## src/rtl/wdog_modport.sv

```systemverilog
// APB watchdog: down-counter with interrupt, reset request and lock.
// Counts on WDOGCLKEN ticks while INTEN is set.
module wdog_modport (
  input  logic        pclk,
  input  logic        PRESET,
  input  logic [31:0] PADDR,
  input  logic        PSEL,
  input  logic        PENABLE,
  input  logic        PWRITE,
  input  logic [31:0] PWDATA,
  output logic [31:0] PRDATA,
  output logic        PREADY,
  input  logic        WDOGCLKEN,
  output logic        WDOGINT,
  output logic        WDOGRES
);

  localparam logic [9:0] A_LOAD = 10'h000;
  localparam logic [9:0] A_VAL  = 10'h001;
  localparam logic [9:0] A_CTRL = 10'h002;
  localparam logic [9:0] A_CLR  = 10'h003;
  localparam logic [9:0] A_RIS  = 10'h004;
  localparam logic [9:0] A_MIS  = 10'h005;
  localparam logic [9:0] A_LOCK = 10'h300;

  localparam logic [31:0] KEY = 32'h1ACC_E551;

  logic [31:0] load;
  logic [31:0] count;
  logic        inten;
  logic        resen;
  logic        ris;
  logic        locked;
  logic        res;

  logic [9:0]  off;
  logic        wr;
  logic        open;
  logic        wr_lock;
  logic        wr_load;
  logic        wr_ctrl;
  logic        wr_clr;
  logic        rise;
  logic        tick;
  logic        expire;
  logic        unused_ok;

  assign off       = PADDR[11:2];
  assign unused_ok = ^{PADDR[31:12], PADDR[1:0]};

  assign wr      = PSEL & PENABLE & PWRITE;
  assign open    = wr & ~locked;
  assign wr_lock = wr & (off == A_LOCK);
  assign wr_load = open & (off == A_LOAD);
  assign wr_ctrl = open & (off == A_CTRL);
  assign wr_clr  = open & (off == A_CLR);
  assign rise    = wr_ctrl & PWDATA[0] & ~inten;

  // Any register-driven reload swallows a tick on the same edge.
  assign tick   = WDOGCLKEN & inten & ~wr_load & ~wr_clr & ~rise;
  assign expire = tick & (count <= 32'd1);

  assign PREADY  = 1'b1;
  assign WDOGINT = ris & inten;
  assign WDOGRES = res;

  // Register file, counter and sticky reset request.
  always_ff @(posedge pclk or posedge PRESET) begin
    if (PRESET) begin
      load   <= 32'hFFFF_FFFF;
      count  <= 32'hFFFF_FFFF;
      inten  <= 1'b0;
      resen  <= 1'b0;
      ris    <= 1'b0;
      locked <= 1'b0;
      res    <= 1'b0;
    end else begin
      if (wr_lock)
        locked <= (PWDATA != KEY);
      if (wr_load)
        load <= PWDATA;
      if (wr_ctrl) begin
        inten <= PWDATA[0];
        resen <= PWDATA[1];
      end
      if (wr_load)
        count <= PWDATA;
      else if (wr_clr || rise)
        count <= load;
      else if (expire)
        count <= load;
      else if (tick)
        count <= count - 32'd1;
      if (wr_clr)
        ris <= 1'b0;
      else if (expire)
        ris <= 1'b1;
      if (expire && ris && resen)
        res <= 1'b1;
    end
  end

  // Read mux; only a selected read drives data.
  always_comb begin
    PRDATA = 32'd0;
    if (PSEL && !PWRITE) begin
      case (off)
        A_LOAD:  PRDATA = load;
        A_VAL:   PRDATA = count;
        A_CTRL:  PRDATA = {30'd0, resen, inten};
        A_RIS:   PRDATA = {31'd0, ris};
        A_MIS:   PRDATA = {31'd0, ris & inten};
        A_LOCK:  PRDATA = {31'd0, locked};
        default: PRDATA = 32'd0;
      endcase
    end
  end

endmodule

```

## config.mk

```make
export PLATFORM = ihp-sg13g2
export DESIGN_NAME = wdog_modport
export DESIGN_NICKNAME = d
export VERILOG_FILES = /design/src/rtl/wdog_modport.sv
export SDC_FILE = /design/constraint.sdc
export NUM_CORES = 1
export LEC_CHECK = 0
export BUFFER_PORTS_ARGS = -buffer_cell sg13g2_buf_2
export CORE_ASPECT_RATIO = 0.6
export CORE_UTILIZATION = 52
export CTS_BUF_LIST = sg13g2_buf_8
export CTS_CLUSTER_SIZE = 4
export DETAILED_ROUTE_END_ITERATION = 6
export PLACE_DENSITY_LB_ADDON = 0.2
export SLEW_MARGIN = 20
export SYNTH_ARGS = -nofsm -noshare
export SYNTH_HDL_FRONTEND = slang
export SYNTH_SLANG_ARGS = --single-unit
```

## constraint.sdc

```tcl
create_clock -name pclk -period 1.6 [get_ports pclk]
set_input_delay 0.24 -clock pclk [delete_from_list [all_inputs] [get_ports pclk]]
set_output_delay 0.24 -clock pclk [all_outputs]
set_load 0.01 [all_outputs]
```

## ihp-sg13g2_excerpts/config.mk

```make
# Excerpt of ihp-sg13g2/config.mk
# The design's config.mk overrides what is set with ?=.
export DONT_USE_CELLS += \
sg13g2_lgcp_1 \
sg13g2_sighold \
sg13g2_slgcp_1 \
sg13g2_dfrbp_2
export MIN_ROUTING_LAYER    ?= Metal2
export MAX_ROUTING_LAYER    ?= Metal5
```

## ihp-sg13g2_excerpts/tech.lef

```lef
# Excerpt of ihp-sg13g2/lef/sg13g2_tech.lef
LAYER Metal2
  TYPE ROUTING ;
  DIRECTION VERTICAL ;
  PITCH 0.48 ;
  WIDTH 0.20 ;
END Metal2
LAYER Metal3
  TYPE ROUTING ;
  DIRECTION HORIZONTAL ;
  PITCH 0.42 ;
  WIDTH 0.20 ;
END Metal3
LAYER Metal4
  TYPE ROUTING ;
  DIRECTION VERTICAL ;
  PITCH 0.48 ;
  WIDTH 0.20 ;
END Metal4
LAYER Metal5
  TYPE ROUTING ;
  DIRECTION HORIZONTAL ;
  PITCH 0.42 ;
  WIDTH 0.20 ;
END Metal5
# Excerpt of ihp-sg13g2/lef/sg13g2_stdcell.lef
SITE CoreSite
  CLASS CORE ;
  SIZE 0.48 BY 3.78 ;
END CoreSite
```

## ihp-sg13g2_excerpts/setRC.tcl

```tcl
# Excerpt of ihp-sg13g2/setRC.tcl
# Resistance in kohm and capacitance in pF, per um of wire. Final timing uses extracted values instead.
set_layer_rc -layer Metal2 -resistance 2.53519E-03 -capacitance 1.69121E-04
set_layer_rc -layer Metal3 -resistance 1.54329E-03 -capacitance 1.82832E-04
set_layer_rc -layer Metal4 -resistance 6.31424E-04 -capacitance 1.66454E-04
set_layer_rc -layer Metal5 -resistance 6.84051E-04 -capacitance 8.57431E-05
set_wire_rc -signal -resistance 2.07259E-03 -capacitance 1.73072E-04
set_wire_rc -clock -resistance 2.48603E-03 -capacitance 1.44812E-04
```

## ihp-sg13g2_excerpts/cells.lib

```liberty
/* Excerpt of the cell library that the flow read, with its values unchanged. Cells: for some kinds
   of gate, the type with the most total area after synthesis (run 1). It also covers part of the
   worst setup path after synthesis (run 1). Delay tables are given for some arcs of that path, cut
   to the rows and columns near its slews and loads. Where several tables fit an arc's edges, the
   slowest sets its delay; tables that set no delay on this path are left out. Everything else is
   left out. */
/* ihp-sg13g2/lib/sg13g2_stdcell_typ_1p20V_25C.lib */
library (sg13g2_stdcell_typ_1p20V_25C) {
  delay_model : table_lookup;
  capacitive_load_unit (1,pf);
  leakage_power_unit : "1pW";
  time_unit : "1ns";
  voltage_unit : "1V";
  nom_temperature : 25;
  nom_voltage : 1.2;
  operating_conditions (sg13g2_stdcell_typ_1p20V_25C) {
    process : 1;
    temperature : 25;
    voltage : 1.2;
  }
  lu_table_template (TIMING_DELAY_7x7ds1) {
    variable_1 : input_net_transition;
    variable_2 : total_output_net_capacitance;
  }
  cell (sg13g2_buf_8) {
    area : 23.5872;
    pin (X) {
      direction : "output";
      function : "A";
      timing () {
        related_pin : "A";
        timing_sense : positive_unate;
        timing_type : combinational;
        cell_rise (TIMING_DELAY_7x7ds1) {
          index_1 ("0.0186, 0.0966, 0.174");
          index_2 ("0.001, 0.1872");
          values ( \
            "0.0558704, 0.128711", \
            "0.0936785, 0.167695", \
            "0.118276, 0.194256" \
          );
        }
      }
    }
    pin (A) {
      direction : "input";
      capacitance : 0.00856578;
    }
  }
  cell (sg13g2_dfrbpq_1) {
    area : 48.9888;
    cell_leakage_power : 510.516;
    pin (Q) {
      direction : "output";
      function : "IQ";
    }
    pin (CLK) {
      direction : "input";
      capacitance : 0.00276968;
    }
    pin (D) {
      direction : "input";
      capacitance : 0.00141962;
    }
    pin (RESET_B) {
      direction : "input";
      capacitance : 0.00508666;
    }
    ff (IQ,IQN) {
      clear : "RESET_B'";
      clocked_on : "CLK";
      next_state : "D";
    }
  }
  cell (sg13g2_mux2_1) {
    area : 18.144;
    cell_leakage_power : 246.339;
    pin (X) {
      direction : "output";
      function : "(!S*A0)+(S*A1)";
      timing () {
        related_pin : "S";
        timing_sense : negative_unate;
        timing_type : combinational;
        when : "(A0 * !A1)";
        cell_fall (TIMING_DELAY_7x7ds1) {
          index_1 ("0.174, 0.3294");
          index_2 ("0.001, 0.0234");
          values ( \
            "0.193266, 0.259153", \
            "0.223782, 0.289763" \
          );
        }
      }
    }
    pin (A0) {
      direction : "input";
      capacitance : 0.00278055;
    }
    pin (A1) {
      direction : "input";
      capacitance : 0.00288461;
    }
    pin (S) {
      direction : "input";
      capacitance : 0.00505031;
    }
  }
  cell (sg13g2_nand2_1) {
    area : 7.2576;
    cell_leakage_power : 81.2456;
    pin (Y) {
      direction : "output";
      function : "!(A*B)";
    }
    pin (A) {
      direction : "input";
      capacitance : 0.00288593;
    }
    pin (B) {
      direction : "input";
      capacitance : 0.00297812;
    }
  }
  cell (sg13g2_nand4_1) {
    area : 10.8864;
    pin (Y) {
      direction : "output";
      function : "!(A*B*C*D)";
      timing () {
        related_pin : "C";
        timing_sense : negative_unate;
        timing_type : combinational;
        cell_fall (TIMING_DELAY_7x7ds1) {
          index_1 ("0.0186, 0.0966, 0.174");
          index_2 ("0.001, 0.0234");
          values ( \
            "0.0791897, 0.257114", \
            "0.10484, 0.287102", \
            "0.122763, 0.31317" \
          );
        }
      }
    }
    pin (A) {
      direction : "input";
      capacitance : 0.00287103;
    }
    pin (B) {
      direction : "input";
      capacitance : 0.00301034;
    }
    pin (C) {
      direction : "input";
      capacitance : 0.00302907;
    }
    pin (D) {
      direction : "input";
      capacitance : 0.00299934;
    }
  }
  cell (sg13g2_nor2_1) {
    area : 7.2576;
    cell_leakage_power : 82.9235;
    pin (Y) {
      direction : "output";
      function : "!(A+B)";
    }
    pin (A) {
      direction : "input";
      capacitance : 0.00304068;
    }
    pin (B) {
      direction : "input";
      capacitance : 0.00291906;
    }
  }
  cell (sg13g2_o21ai_1) {
    area : 9.072;
    cell_leakage_power : 126.64;
    pin (Y) {
      direction : "output";
      function : "!((A1+A2)*B1)";
    }
    pin (A1) {
      direction : "input";
      capacitance : 0.00337155;
    }
    pin (A2) {
      direction : "input";
      capacitance : 0.0033406;
    }
    pin (B1) {
      direction : "input";
      capacitance : 0.00320963;
    }
  }
  cell (sg13g2_or4_1) {
    area : 14.5152;
    pin (X) {
      direction : "output";
      function : "(A+B+C+D)";
      timing () {
        related_pin : "B";
        timing_sense : positive_unate;
        timing_type : combinational;
        cell_fall (TIMING_DELAY_7x7ds1) {
          index_1 ("0.0186, 0.0966, 0.174");
          index_2 ("0.001, 0.0234");
          values ( \
            "0.181325, 0.268258", \
            "0.207851, 0.294941", \
            "0.227657, 0.315357" \
          );
        }
      }
    }
    pin (A) {
      direction : "input";
      capacitance : 0.00258785;
    }
    pin (B) {
      direction : "input";
      capacitance : 0.00249715;
    }
    pin (C) {
      direction : "input";
      capacitance : 0.00246439;
    }
    pin (D) {
      direction : "input";
      capacitance : 0.00238229;
    }
  }
}
```

Cells and area after synthesis (run 1), for the excerpt's cell types
instances and area
  cell type         count  area (um2)
  dfrbpq_1          69     3380.2
  mux2_1            36     653.2
  nor2_1            77     558.8
  o21ai_1           36     326.6
  nand2_1           42     304.8
  nand4_1           21     228.6
  buf_8             4      94.3
  or4_1             4      58.1
  other types (26)  273    2817.6
  all cells         562    8422.3

Slew, load and delay along the worst setup path after synthesis (run 1)
OpenSTA, ideal clock, no wires.

launch
  kind = reg2reg
  launch clock arrival = 0.0000 ns

arc by arc
  cell type  pins    transitions  slew at the input (ns)  fanout  load (pF)  cell delay (ns)
  dfrbpq_1   CLK->Q  rise->rise   0.0000                  1       0.0087     0.1698
  buf_8      A->X    rise->rise   0.0467                  6       0.0206     0.0772
  nand4_1    C->Y    rise->fall   0.0251                  3       0.0085     0.1410
  or4_1      B->X    fall->fall   0.1309                  3       0.0086     0.2461
  or3_1      B->X    fall->fall   0.0602                  1       0.0036     0.1516
  buf_4      A->X    fall->fall   0.0368                  6       0.0174     0.0826
  o21ai_1    A2->Y   fall->rise   0.0289                  3       0.0153     0.1636
  mux2_1     S->X    rise->fall   0.1854                  1       0.0032     0.2018
  o21ai_1    A2->Y   fall->rise   0.0360                  1       0.0014     0.0680

end of the path
  data arrival time = 1.3017 ns
  required time = 1.4720 ns
  path slack = 0.1702 ns

==> qor.csv, run 1 <==
stage,metric,value,unit
status,status,"complete, but fails checks",
status,violations,max-fanout violations,
placed_design,placed_cells,681,
global_route,grt_pass1_wl,31000,um
global_route,grt_use_total,10.2,%
min_path,hp-class,input port to register,
run,drv_cap,0,
logic_synthesis,netlist_instances,562,
logic_synthesis,synth_nets,632,
pwr,ir_drop,6410,uV
logic_synthesis,yosysWarnings,1,
sta,layout_min_cycle_time,1.55,ns
logic_synthesis,synth_top_flop_cell,dfrbpq_1,
logic_synthesis,synth.avg_cell_area,15.0,um^2
placed_design,finalWeightedCongestion,0.488,
logic_synthesis,yosysUniqueCellTypes,34,
global_route,antenna_found_initial,0,
cts,cts_tree,built,
logic_synthesis,synth_xor_area_share,5.00,%
min_path,holdPathStages,2,
placed_design,port_buffers,81,
logic_synthesis,synthSimpleGateAreaFrac,28.7,%
routing,drtIter0Drc,365,
logic_synthesis,ys_seq_area_share,40.1,%
die,start_util,54.5,%
sta,fin_setup_tns,0,ns
die,core,15500,um^2
global_route,grt_overflow_total,0,
finish,areaGrowthSynthToFinish,19.4,%
finish,layoutNonFillerInstCount,723,
logic_synthesis,synth-compound-area-share,10.5,%
logic_synthesis,synth_comb_area_leader,simple AND/OR/NAND/NOR gates,
logic_synthesis,yosysTopAreaCell,dfrbpq_1,
worst_setup_path,crit_path_end_kind,register,
finish,nets,784,
cts,cts_buffers,17,
routing,drc,0,
cts,cts_hold_buf,0,
routing,vias,4560,
die,ios,105,
min_path,hp-start,PWDATA[11],
placed_design,hpwl,16100,um
sta,drv_fanout,1,
finish,n_fill_cell,812,
cts,clk_latency,0.23,ns
cts,cts-root-buf,buf_8,
die,fp.dieH,134,um
sta,rsz0062_at_grt,yes,
worst_setup_path,cp_slowest_cell,or4_1,
worst_setup_path,crit_arrival,1.65,ns
worst_setup_path,regToRegSetupSlack,0.05,ns
sta,final_max_slew_viol_count,0,
routing,routed_wl,20200,um
cts,htree_levels,4,
cts,cts_max_path_buffers,2,
worst_setup_path,crit_type,register to register,
logic_synthesis,synth.top_cell.area_share,40.1,%
sta,max_freq,0.644,GHz
logic_synthesis,synthMuxAreaShare,7.76,%
global_route,grt_pass1_vias,4653,
worst_setup_path,critPathMaxFanout,8,
worst_setup_path,worstPathRequired,1.70,ns
sta,setup_viol,0,
die,num_rows,25,
worst_setup_path,start_kind,register,
min_path,hold_end,load[11],
finish,diodes,0,
logic_synthesis,synth_area_leaders,"dfrbpq_1 40%, mux2_1 7.8%, nor2_1 6.6%",
worst_setup_path,crit_path_max_incr_delay,0.22,ns
cts,clk_pin_slew,0.03,ns
logic_synthesis,synth_seq_cells,69,
die,die_w,199,um
worst_setup_path,r2r-end,count[28],
sta,slew_headroom,88.3,%
finish,drive_above_1_share,20.2,%
logic_synthesis,synth_commonest_cells,"77 x nor2_1, 69 x dfrbpq_1, 42 x nand2_1, 36 x mux2_1, 36 x o21ai_1",
routing,ant_nets,0,
pwr,powerDensity,493,nW/um^2
sta,fin_skew,0.00319,ns
routing,drt_first_pass_iters,5,
die,nWellTaps,0,
global_route,grt_max_degree,17,
logic_synthesis,synth.most_common_cell,nor2_1,
cts,cts.sinks,69,
sta,timing.final.crit_share,97.1,%
pwr,finalPower,4950,uW
die,die-area,26600,um^2
sta,timing.final.hold_violations,0,
worst_setup_path,r2r_start,count[6],
placed_design,placedInstanceArea,9390,um^2
routing,wl_per_cell,28.0,um
routing,avgViaCountPerCell,6.31,
logic_synthesis,netlist_area,8420,um^2
worst_setup_path,crit_path_cell_trace,nand4_1 -> buf_2 -> or4_1 -> or3_1 -> o21ai_1 -> buf_2 -> mux2_1 -> o21ai_1,
pwr,power_leakage,0.395,uW
finish,postLayoutCellArea,10100,um^2
worst_setup_path,reg2regPathDepth,8,
sta,worst_pin_slew,0.293,ns
## power by group
group	total [uW]	switching [uW]	internal, uW
registers	2610	79.3	2540
clock network	1300	511	793
logic	1040	574	463
## worst max-delay path, delay by kind of cell (launching register included)
family	cells	cell delay [ns]
compound gates	2	0.25
buf+inv	2	0.29
flops	1	0.20
mux	1	0.17
simple gates	3	0.52
## placed cells by master, fill, tap and decap left out, drive strengths merged
cell | synthesis | final
a21o | 23 | 23
a21oi | 19 | 19
a221oi | 4 | 4
a22oi | 3 | 3
and2 | 18 | 18
and3 | 2 | 2
and4 | 6 | 6
buf | 55 | 205
dfrbpq | 69 | 69
inv | 18 | 29
mux2 | 36 | 36
nand2 | 43 | 43
nand2b | 10 | 10
nand3 | 10 | 10
nand3b | 2 | 2
nand4 | 21 | 21
nor2 | 78 | 78
nor2b | 8 | 8
nor3 | 30 | 30
nor4 | 23 | 23
o21ai | 36 | 36
or2 | 10 | 10
or3 | 4 | 4
or4 | 4 | 4
tiehi | 1 | 1
xnor2 | 14 | 14
xor2 | 15 | 15
## what timing repair did
item / CTS / global route
endpoints found under the setup margin: 17 / 47
setup buffers: 0 / 14
hold endpoints to repair: 0 / 0
pin swaps: 0 / 13
gates resized for setup: 2 / 16
## flip-flops by register name, indices dropped and copies added, names as in the netlist
signal / flops
count: 32
load: 32
WDOGRES: 1
inten: 1
locked: 1
resen: 1
ris: 1
## routing by layer
metal	GRT usage, %	up-vias	wire length (um)
Metal5	0	-	49
Metal1	-	2297	-
Metal3	18.1	139	9790
Metal4	0.118	4	702
Metal2	23.0	2120	9670
## kinds of logic after synthesis
group	count (synthesis)
compound gates	85
xor+xnor	29
buf+inv	73
flops	69
mux	36
other cells	1
simple gates	269
## per-stage QoR
stage / setup WS [ns] / util, % / hold slack (ns)
after floorplan: 0.170 / - / 0.273
after global routing: -0.0416 / 65.0 / 0.160
after global placement: -0.0197 / 60.7 / 0.276
final: 0.0468 / 65.0 / 0.176
after CTS: 0.0166 / 63.8 / 0.160
after detailed placement: -0.0302 / 60.7 / 0.276
## cell type report
type	count	area (um^2)	share of cell area [%]
multi-input combinational	419	4460	44.4
clock inverter	11	59.9	0.595
sequential	69	3380	33.6
inverter	18	99.8	0.992
clock buffer	17	401	3.99
timing repair buffer	188	1650	16.4
tie	1	7.26	0.0722
## worst max path at each step
| stage | start | endpoint | slack [ns] | cells past startpoint |
|---|---|---|---|---|
| finish | count[6] | count[28] | 0.05 | 8 |
| floorplan | count[13] | count[28] | 0.17 | 8 |
| global placement | PADDR[4] | count[7] | -0.02 | 10 |
| CTS | count[14] | count[0] | 0.02 | 8 |
| global route | count[13] | count[29] | -0.04 | 8 |
| detailed placement | PADDR[6] | PRDATA[27] | -0.03 | 10 |
Power figures use the tool's default switching activity.
==> run 2: changes to the inputs <==
- BUFFER_PORTS_ARGS: -buffer_cell sg13g2_buf_2 -> unset
- CORE_UTILIZATION: 52 -> 55
- CTS_BUF_LIST: sg13g2_buf_8 -> sg13g2_buf_16
- DONT_BUFFER_PORTS: unset -> 1
- GPL_ROUTABILITY_DRIVEN: unset -> 0
==> run 2 against run 1 <==
Against the previous run: first-iteration DRC count shrank 7.7%; register-to-register slack hardly changed; total power is 16% higher; largest power group unchanged; critical endpoint is now count[30]; sequential cell count stayed put; non-clock buffer count fell by 93; clock power grew 68%; the flow still finishes with violations (max-fanout violations); maximum frequency grew 0.59%.
==> qor.csv, run 2 (synthesized netlist as in run 1, its figures left out) <==
stage,metric,value,unit,change
die,num_rows,24,,was 25
routing,ant_nets,0,,unchanged
sta,timing.final.crit_share,96.5,%,was 97.1%
routing,drc,0,,unchanged
die,die-area,25500,um^2,was 26600 um^2
cts,cts_buffers,17,,unchanged
placed_design,place_ws,-0.0563,ns,was -0.0302 ns
worst_setup_path,crit_type,register to register,,unchanged
sta,layout_min_cycle_time,1.54,ns,was 1.55 ns
finish,multi_input_area,4440,um^2,was 4460 um^2
finish,postLayoutCellArea,9540,um^2,was 10100 um^2
sta,drv_fanout,1,,unchanged
sta,fin_skew,0.00752,ns,was 0.00319 ns
finish,regArea,3390,um^2,was 3380 um^2
sta,slew_headroom,84.9,%,was 88.3%
sta,final_max_slew_viol_count,0,,unchanged
cts,cts-root-buf,buf_16,,was buf_8
routing,vias,4333,,was 4560
pwr,powerDensity,602,nW/um^2,was 493 nW/um^2
routing,wl_metal3,9380,um,was 9790 um
routing,dr_wl_metal4,948,um,was 702 um
worst_setup_path,r2r-end,count[30],,was count[28]
routing,drt_first_pass_iters,4,,was 5
global_route,grt_use_total,10.1,%,was 10.2%
worst_setup_path,critPathMaxFanout,6,,was 8
global_route,grt_pass1_wl,29100,um,was 31000 um
pwr,ir_drop,6810,uV,was 6410 uV
global_route,grt_pass1_vias,4274,,was 4653
worst_setup_path,reg2regPathDepth,8,,unchanged
cts,htree_levels,4,,unchanged
finish,diodes,0,,unchanged
cts,cts.sinks,69,,unchanged
finish,areaGrowthSynthToFinish,13.3,%,was 19.4%
die,die_w,195,um,was 199 um
worst_setup_path,crit_path_end_kind,register,,unchanged
status,status,"complete, but fails checks",,unchanged
global_route,antenna_found_initial,0,,unchanged
global_route,grt_max_degree,51,,was 17
finish,nets,691,,was 784
cts,cts_hold_buf,0,,unchanged
worst_setup_path,start_kind,register,,unchanged
placed_design,port_buffers,0,,was 81
sta,worst_pin_slew,0.380,ns,was 0.293 ns
run,drv_cap,0,,unchanged
worst_setup_path,r2r_start,count[12],,was count[6]
sta,timing.final.ws_setup,0.0558,ns,was 0.0468 ns
finish,layout_commonest_cell,buf_1,,was buf_2
sta,holdWs,0.100,ns,was 0.176 ns
sta,max_freq,0.648,GHz,was 0.644 GHz
sta,rsz0062_at_grt,yes,,unchanged
cts,clk_pin_slew,0.02,ns,was 0.03 ns
finish,mostFrequentLayoutCells,"70 x buf_1, 67 x nor2_1, 66 x dfrbpq_1",,"was 98 x buf_2, 78 x buf_1, 75 x nor2_1"
finish,top_regs,"count x32, load x32",,unchanged
min_path,hp-class,input port to register,,unchanged
cts,cts_tree,built,,unchanged
die,ios,105,,unchanged
placed_design,hpwl,15400,um,was 16100 um
routing,avgViaCountPerCell,6.88,,was 6.31
finish,layoutNonFillerInstCount,630,,was 723
finish,drive_above_1_share,10.2,%,was 20.2%
worst_setup_path,worstPathRequired,1.70,ns,about the same
die,core,14500,um^2,was 15500 um^2
routing,wl_per_cell,30.6,um,was 28.0 um
routing,routed_wl,19300,um,was 20200 um
global_route,grt_overflow_total,0,,unchanged
finish,n_fill_cell,725,,was 812
status,violations,max-fanout violations,,unchanged
sta,setup_viol,0,,unchanged
routing,drtIter0Drc,337,,was 365
die,start_util,58.3,%,was 54.5%
die,fp.dieH,131,um,was 134 um
pwr,power_leakage,0.366,uW,was 0.395 uW
pwr,finalPower,5740,uW,was 4950 uW
placed_design,placed_cells,593,,was 681
min_path,hold_end,load[12],,was load[11]
worst_setup_path,crit_arrival,1.65,ns,about the same
min_path,holdPathStages,1,,was 2
min_path,hp-start,PWDATA[12],,was PWDATA[11]
cts,clk_latency,0.22,ns,was 0.23 ns
routing,top_layer,Metal5,,unchanged
worst_setup_path,regToRegSetupSlack,0.06,ns,was 0.05 ns
cts,cts_max_path_buffers,2,,unchanged
die,nWellTaps,0,,unchanged
routing,wl_metal2,8950,um,was 9670 um
placed_design,placedInstanceArea,8560,um^2,was 9390 um^2
sta,timing.final.hold_violations,0,,unchanged
==> run 2: changes by cell type in the layout (fill, tap and decap cells not counted), sizes merged <==
cell	delta
buf	-93
==> run 2: critical path, cell delays in order (launching register included) <==
cell and delay (ns):
dfrbpq_1 0.18, buf_1 0.15, and4_1 0.22, nand2_1 0.12, buf_1 0.16, nor4_1 0.24
xor2_1 0.16, mux2_1 0.11, a21o_1 0.10
==> run 2: per-stage QoR <==
step	utilization [%]	TNS, ns
floorplan	-	0
global placement	59.2	0
detailed placement	59.2	-0.0641
CTS	65.0	0
global route	66.0	-0.215
finish	66.0	0
==> run 2: what timing repair did <==
item,CTS,global route
resized for setup,0,20
endpoints found under the setup margin,0,51
setup buffers,0,9
==> run 2: worst max path at each step <==
stage / startpoint / to / slack (ns) / depth (start not counted)
2_1_floorplan: count[13] / count[28] / 0.17 / 8
3_3_place_gp: PADDR[4] / count[13] / 0.06 / 7
3_5_place_dp: PADDR[4] / count[13] / -0.06 / 7
4_1_cts: count[14] / count[29] / 0.03 / 8
5_1_grt: count[12] / count[19] / -0.05 / 8
6_report: count[12] / count[30] / 0.06 / 8
==> run 2: metal layers <==
layer | vias up | track usage (%)
Metal4 | 2 | 0.210
Metal1 | 2115 | -
Metal5 | - | 0
Metal3 | 195 | 17.3
Metal2 | 2021 | 23.7
==> run 2: layout make-up <==
type / instances / share of cell area (%)
multi-input cells: 419 / 46.5
flip-flops and latches: 69 / 35.5
repair buffers: 95 / 8.20
clock buffers: 17 / 8.08
inverters: 18 / 1.05
clock inverters: 11 / 0.627
tie cells: 1 / 0.0761
==> run 2: report_power, final <==
| group | switching, uW | internal, uW |
|---|---|---|
| clock | 637 | 1550 |
| combinational | 493 | 431 |
| sequential | 91.1 | 2540 |
| total | 1220 | 4520 |
==> run 3: changes to the inputs <==
- CORE_UTILIZATION: 55 -> 58
==> run 3 against run 2 <==
Against the previous run: the run still ends with max-fanout violations unresolved; sequential power about the same; critical endpoint is now count[0]; worst hold slack better by 0.0086 ns; final cell count fell by 1.1%; largest power group unchanged; via count fell by 4.0%; clock skew is 0.0018 ns higher; utilization increased by 1.1 points.
==> qor.csv, run 3 (synthesized netlist as in run 1, its figures left out) <==
stage,metric,value,unit,change
finish,diodes,0,,unchanged
finish,mostFrequentLayoutCells,"76 x nor2_1, 68 x dfrbpq_1, 68 x buf_1",,"was 70 x buf_1, 67 x nor2_1, 66 x dfrbpq_1"
sta,timing.final.ws_setup,0.0624,ns,was 0.0558 ns
die,nWellTaps,0,,unchanged
finish,top_regs,"count x32, load x32",,unchanged
routing,vias,4159,,was 4333
routing,routed_wl,18600,um,was 19300 um
pwr,swShare,21.4,%,was 21.2%
worst_setup_path,crit_path_end_kind,register,,unchanged
placed_design,place_ws,-0.0233,ns,was -0.0563 ns
min_path,hp-class,input port to register,,unchanged
min_path,hp-start,PADDR[2],,was PWDATA[12]
worst_setup_path,cp_slowest_cell,or4_1,,was nor4_1
routing,drt_first_pass_iters,4,,unchanged
sta,worst_pin_slew,0.326,ns,was 0.380 ns
worst_setup_path,crit_type,register to register,,unchanged
pwr,p_sw,1230,uW,was 1220 uW
cts,cts_hold_buf,0,,unchanged
routing,drtIter0Drc,275,,was 337
finish,layout_commonest_cell,nor2_1,,was buf_1
pwr,powerDensity,607,nW/um^2,was 602 nW/um^2
min_path,hold_end,ris,,was load[12]
pwr,p_clk_share,38.0,%,was 38.1%
global_route,grt_pass1_wl,28300,um,was 29100 um
sta,rsz0062_at_grt,yes,,unchanged
finish,drive_above_1_share,7.87,%,was 10.2%
pwr,power_leakage,0.344,uW,was 0.366 uW
die,die-area,24500,um^2,was 25500 um^2
cts,cts_tree,built,,unchanged
global_route,antenna_found_initial,0,,unchanged
global_route,grt_use_total,10.4,%,was 10.1%
sta,timing.final.crit_share,96.1,%,was 96.5%
cts,clk_pin_slew,0.02,ns,about the same
die,ios,105,,unchanged
global_route,grt_overflow_total,0,,unchanged
placed_design,placedInstanceArea,8490,um^2,was 8560 um^2
die,start_util,59.9,%,was 58.3%
sta,timing.final.hold_violations,0,,unchanged
cts,cts_max_path_buffers,2,,unchanged
global_route,grt_pass1_vias,4257,,was 4274
cts,cts.sinks,69,,unchanged
pwr,combPwrFrac,16.1,%,about the same
finish,postLayoutCellArea,9430,um^2,was 9540 um^2
sta,fin_skew,0.00930,ns,was 0.00752 ns
status,violations,max-fanout violations,,unchanged
cts,cts_buffers,17,,unchanged
run,drv_cap,0,,unchanged
sta,setup_viol,0,,unchanged
pwr,p_seq_share,45.8,%,was 45.9%
worst_setup_path,regToRegSetupSlack,0.06,ns,about the same
pwr,ir_drop,15100,uV,was 6810 uV
worst_setup_path,start_kind,register,,unchanged
worst_setup_path,crit_arrival,1.62,ns,was 1.65 ns
worst_setup_path,crit_path_cell_trace,nand4_1 -> buf_2 -> or4_1 -> nor3_1 -> a22oi_1 -> buf_1 -> mux2_1 -> a21o_1,,was buf_1 -> and4_1 -> nand2_1 -> buf_1 -> nor4_1 -> xor2_1 -> mux2_1 -> a21o_1
worst_setup_path,path_buf_inv,2,,unchanged
min_path,holdPathStages,1,,unchanged
worst_setup_path,r2r-end,count[0],,was count[30]
finish,areaGrowthSynthToFinish,12.0,%,was 13.3%
cts,htree_levels,4,,unchanged
sta,holdWs,0.109,ns,was 0.100 ns
die,fp.dieH,128,um,was 131 um
global_route,grt_max_degree,51,,unchanged
status,status,"complete, but fails checks",,unchanged
worst_setup_path,cp_top_family,simple AND/OR/NAND/NOR gates,,unchanged
sta,max_freq,0.650,GHz,was 0.648 GHz
worst_setup_path,crit_path_max_incr_delay,0.23,ns,was 0.24 ns
placed_design,port_buffers,0,,unchanged
sta,final_max_slew_viol_count,0,,unchanged
worst_setup_path,r2r_start,count[14],,was count[12]
die,core,14100,um^2,was 14500 um^2
worst_setup_path,reg2regPathDepth,8,,unchanged
routing,drc,0,,unchanged
sta,layout_min_cycle_time,1.54,ns,about the same
worst_setup_path,critPathMaxFanout,3,,was 6
die,num_rows,24,,unchanged
worst_setup_path,worstPathRequired,1.69,ns,was 1.70 ns
routing,ant_nets,0,,unchanged
cts,clk_latency,0.21,ns,was 0.22 ns
sta,drv_fanout,1,,unchanged
placed_design,hpwl,14600,um,was 15400 um
cts,cts-root-buf,buf_16,,unchanged
pwr,p_int,4500,uW,was 4520 uW
routing,wl_per_cell,29.8,um,was 30.6 um
finish,nets,684,,was 691
routing,avgViaCountPerCell,6.68,,was 6.88
sta,slew_headroom,87.0,%,was 84.9%
die,die_w,191,um,was 195 um
[run 3: cell types whose count changed in the layout (fill, tap and decap cells not counted), sizes merged]
cell / before / now
buf: 112 / 105
[run 3: layout make-up]
type | count | area [um^2]
Clock buffer | 17 | 771
Clock inverter | 11 | 59.9
Fill cell | 706 | 4630
Inverter | 18 | 99.8
Multi-Input combinational cell | 419 | 4410
Sequential cell | 69 | 3380
Tie cell | 1 | 7.26
Timing Repair Buffer | 88 | 708
[run 3: stage by stage]
| step | TNS, ns | std cells | util [%] | power (uW) |
|---|---|---|---|---|
| 6_report | 0 | 623 | 67.1 | 5730 |
| 5_1_grt | -0.335 | 623 | 67.1 | 5910 |
| 4_1_cts | 0 | 615 | 66.3 | 5700 |
| 3_5_place_dp | -0.434 | 587 | 60.4 | 3510 |
| 3_3_place_gp | 0 | 587 | 60.4 | 3480 |
| 2_1_floorplan | 0 | 562 | - | 3360 |
[run 3: what timing repair did]
| item | 4_1_cts | 5_1_grt |
|---|---|---|
| gates resized for setup | 1 | 8 |
| setup buffers | 0 | 8 |
| hold endpoints to repair | 0 | 0 |
| pin swaps | 0 | 7 |
| setup endpoints to repair | 24 | 48 |
[run 3: worst max-delay path by stage]
| stage | from | slack, ns | endpoint | cells after the start |
|---|---|---|---|---|
| floorplan | count[13] | 0.17 | count[28] | 8 |
| global placement | PADDR[6] | 0.009 | PRDATA[20] | 7 |
| detailed placement | PADDR[6] | -0.02 | PRDATA[13] | 7 |
| CTS | count[14] | 0.01 | count[25] | 8 |
| global route | inten | -0.06 | count[0] | 7 |
| finish | count[14] | 0.06 | count[0] | 8 |
[run 3: worst reg2reg max path: stages (launching register included)]
cell and delay [ns]:
dfrbpq_1 0.18, nand4_1 0.13, buf_2 0.13, or4_1 0.23
nor3_1 0.18, a22oi_1 0.16, buf_1 0.12, mux2_1 0.15
a21o_1 0.13
[run 3: power by group through the flow]
stage | clock network [uW] | registers (uW) | logic [uW]
floorplan | 0 | 2620 | 745
global placement | 0 | 2630 | 849
detailed placement | 0 | 2640 | 875
CTS | 2190 | 2620 | 886
global route | 2270 | 2640 | 1010
finish | 2180 | 2630 | 923
[run 3: metal layers]
layer / part of all wire (%) / vias to the layer above / routed length [um] / global-route usage (%)
Metal5: 0.48 / - / 89 / 0
Metal1: - / 2095 / - / -
Metal4: 3.0 / 6 / 557 / 0
Metal2: 46 / 1949 / 8520 / 22.9
Metal3: 51 / 109 / 9400 / 19.1
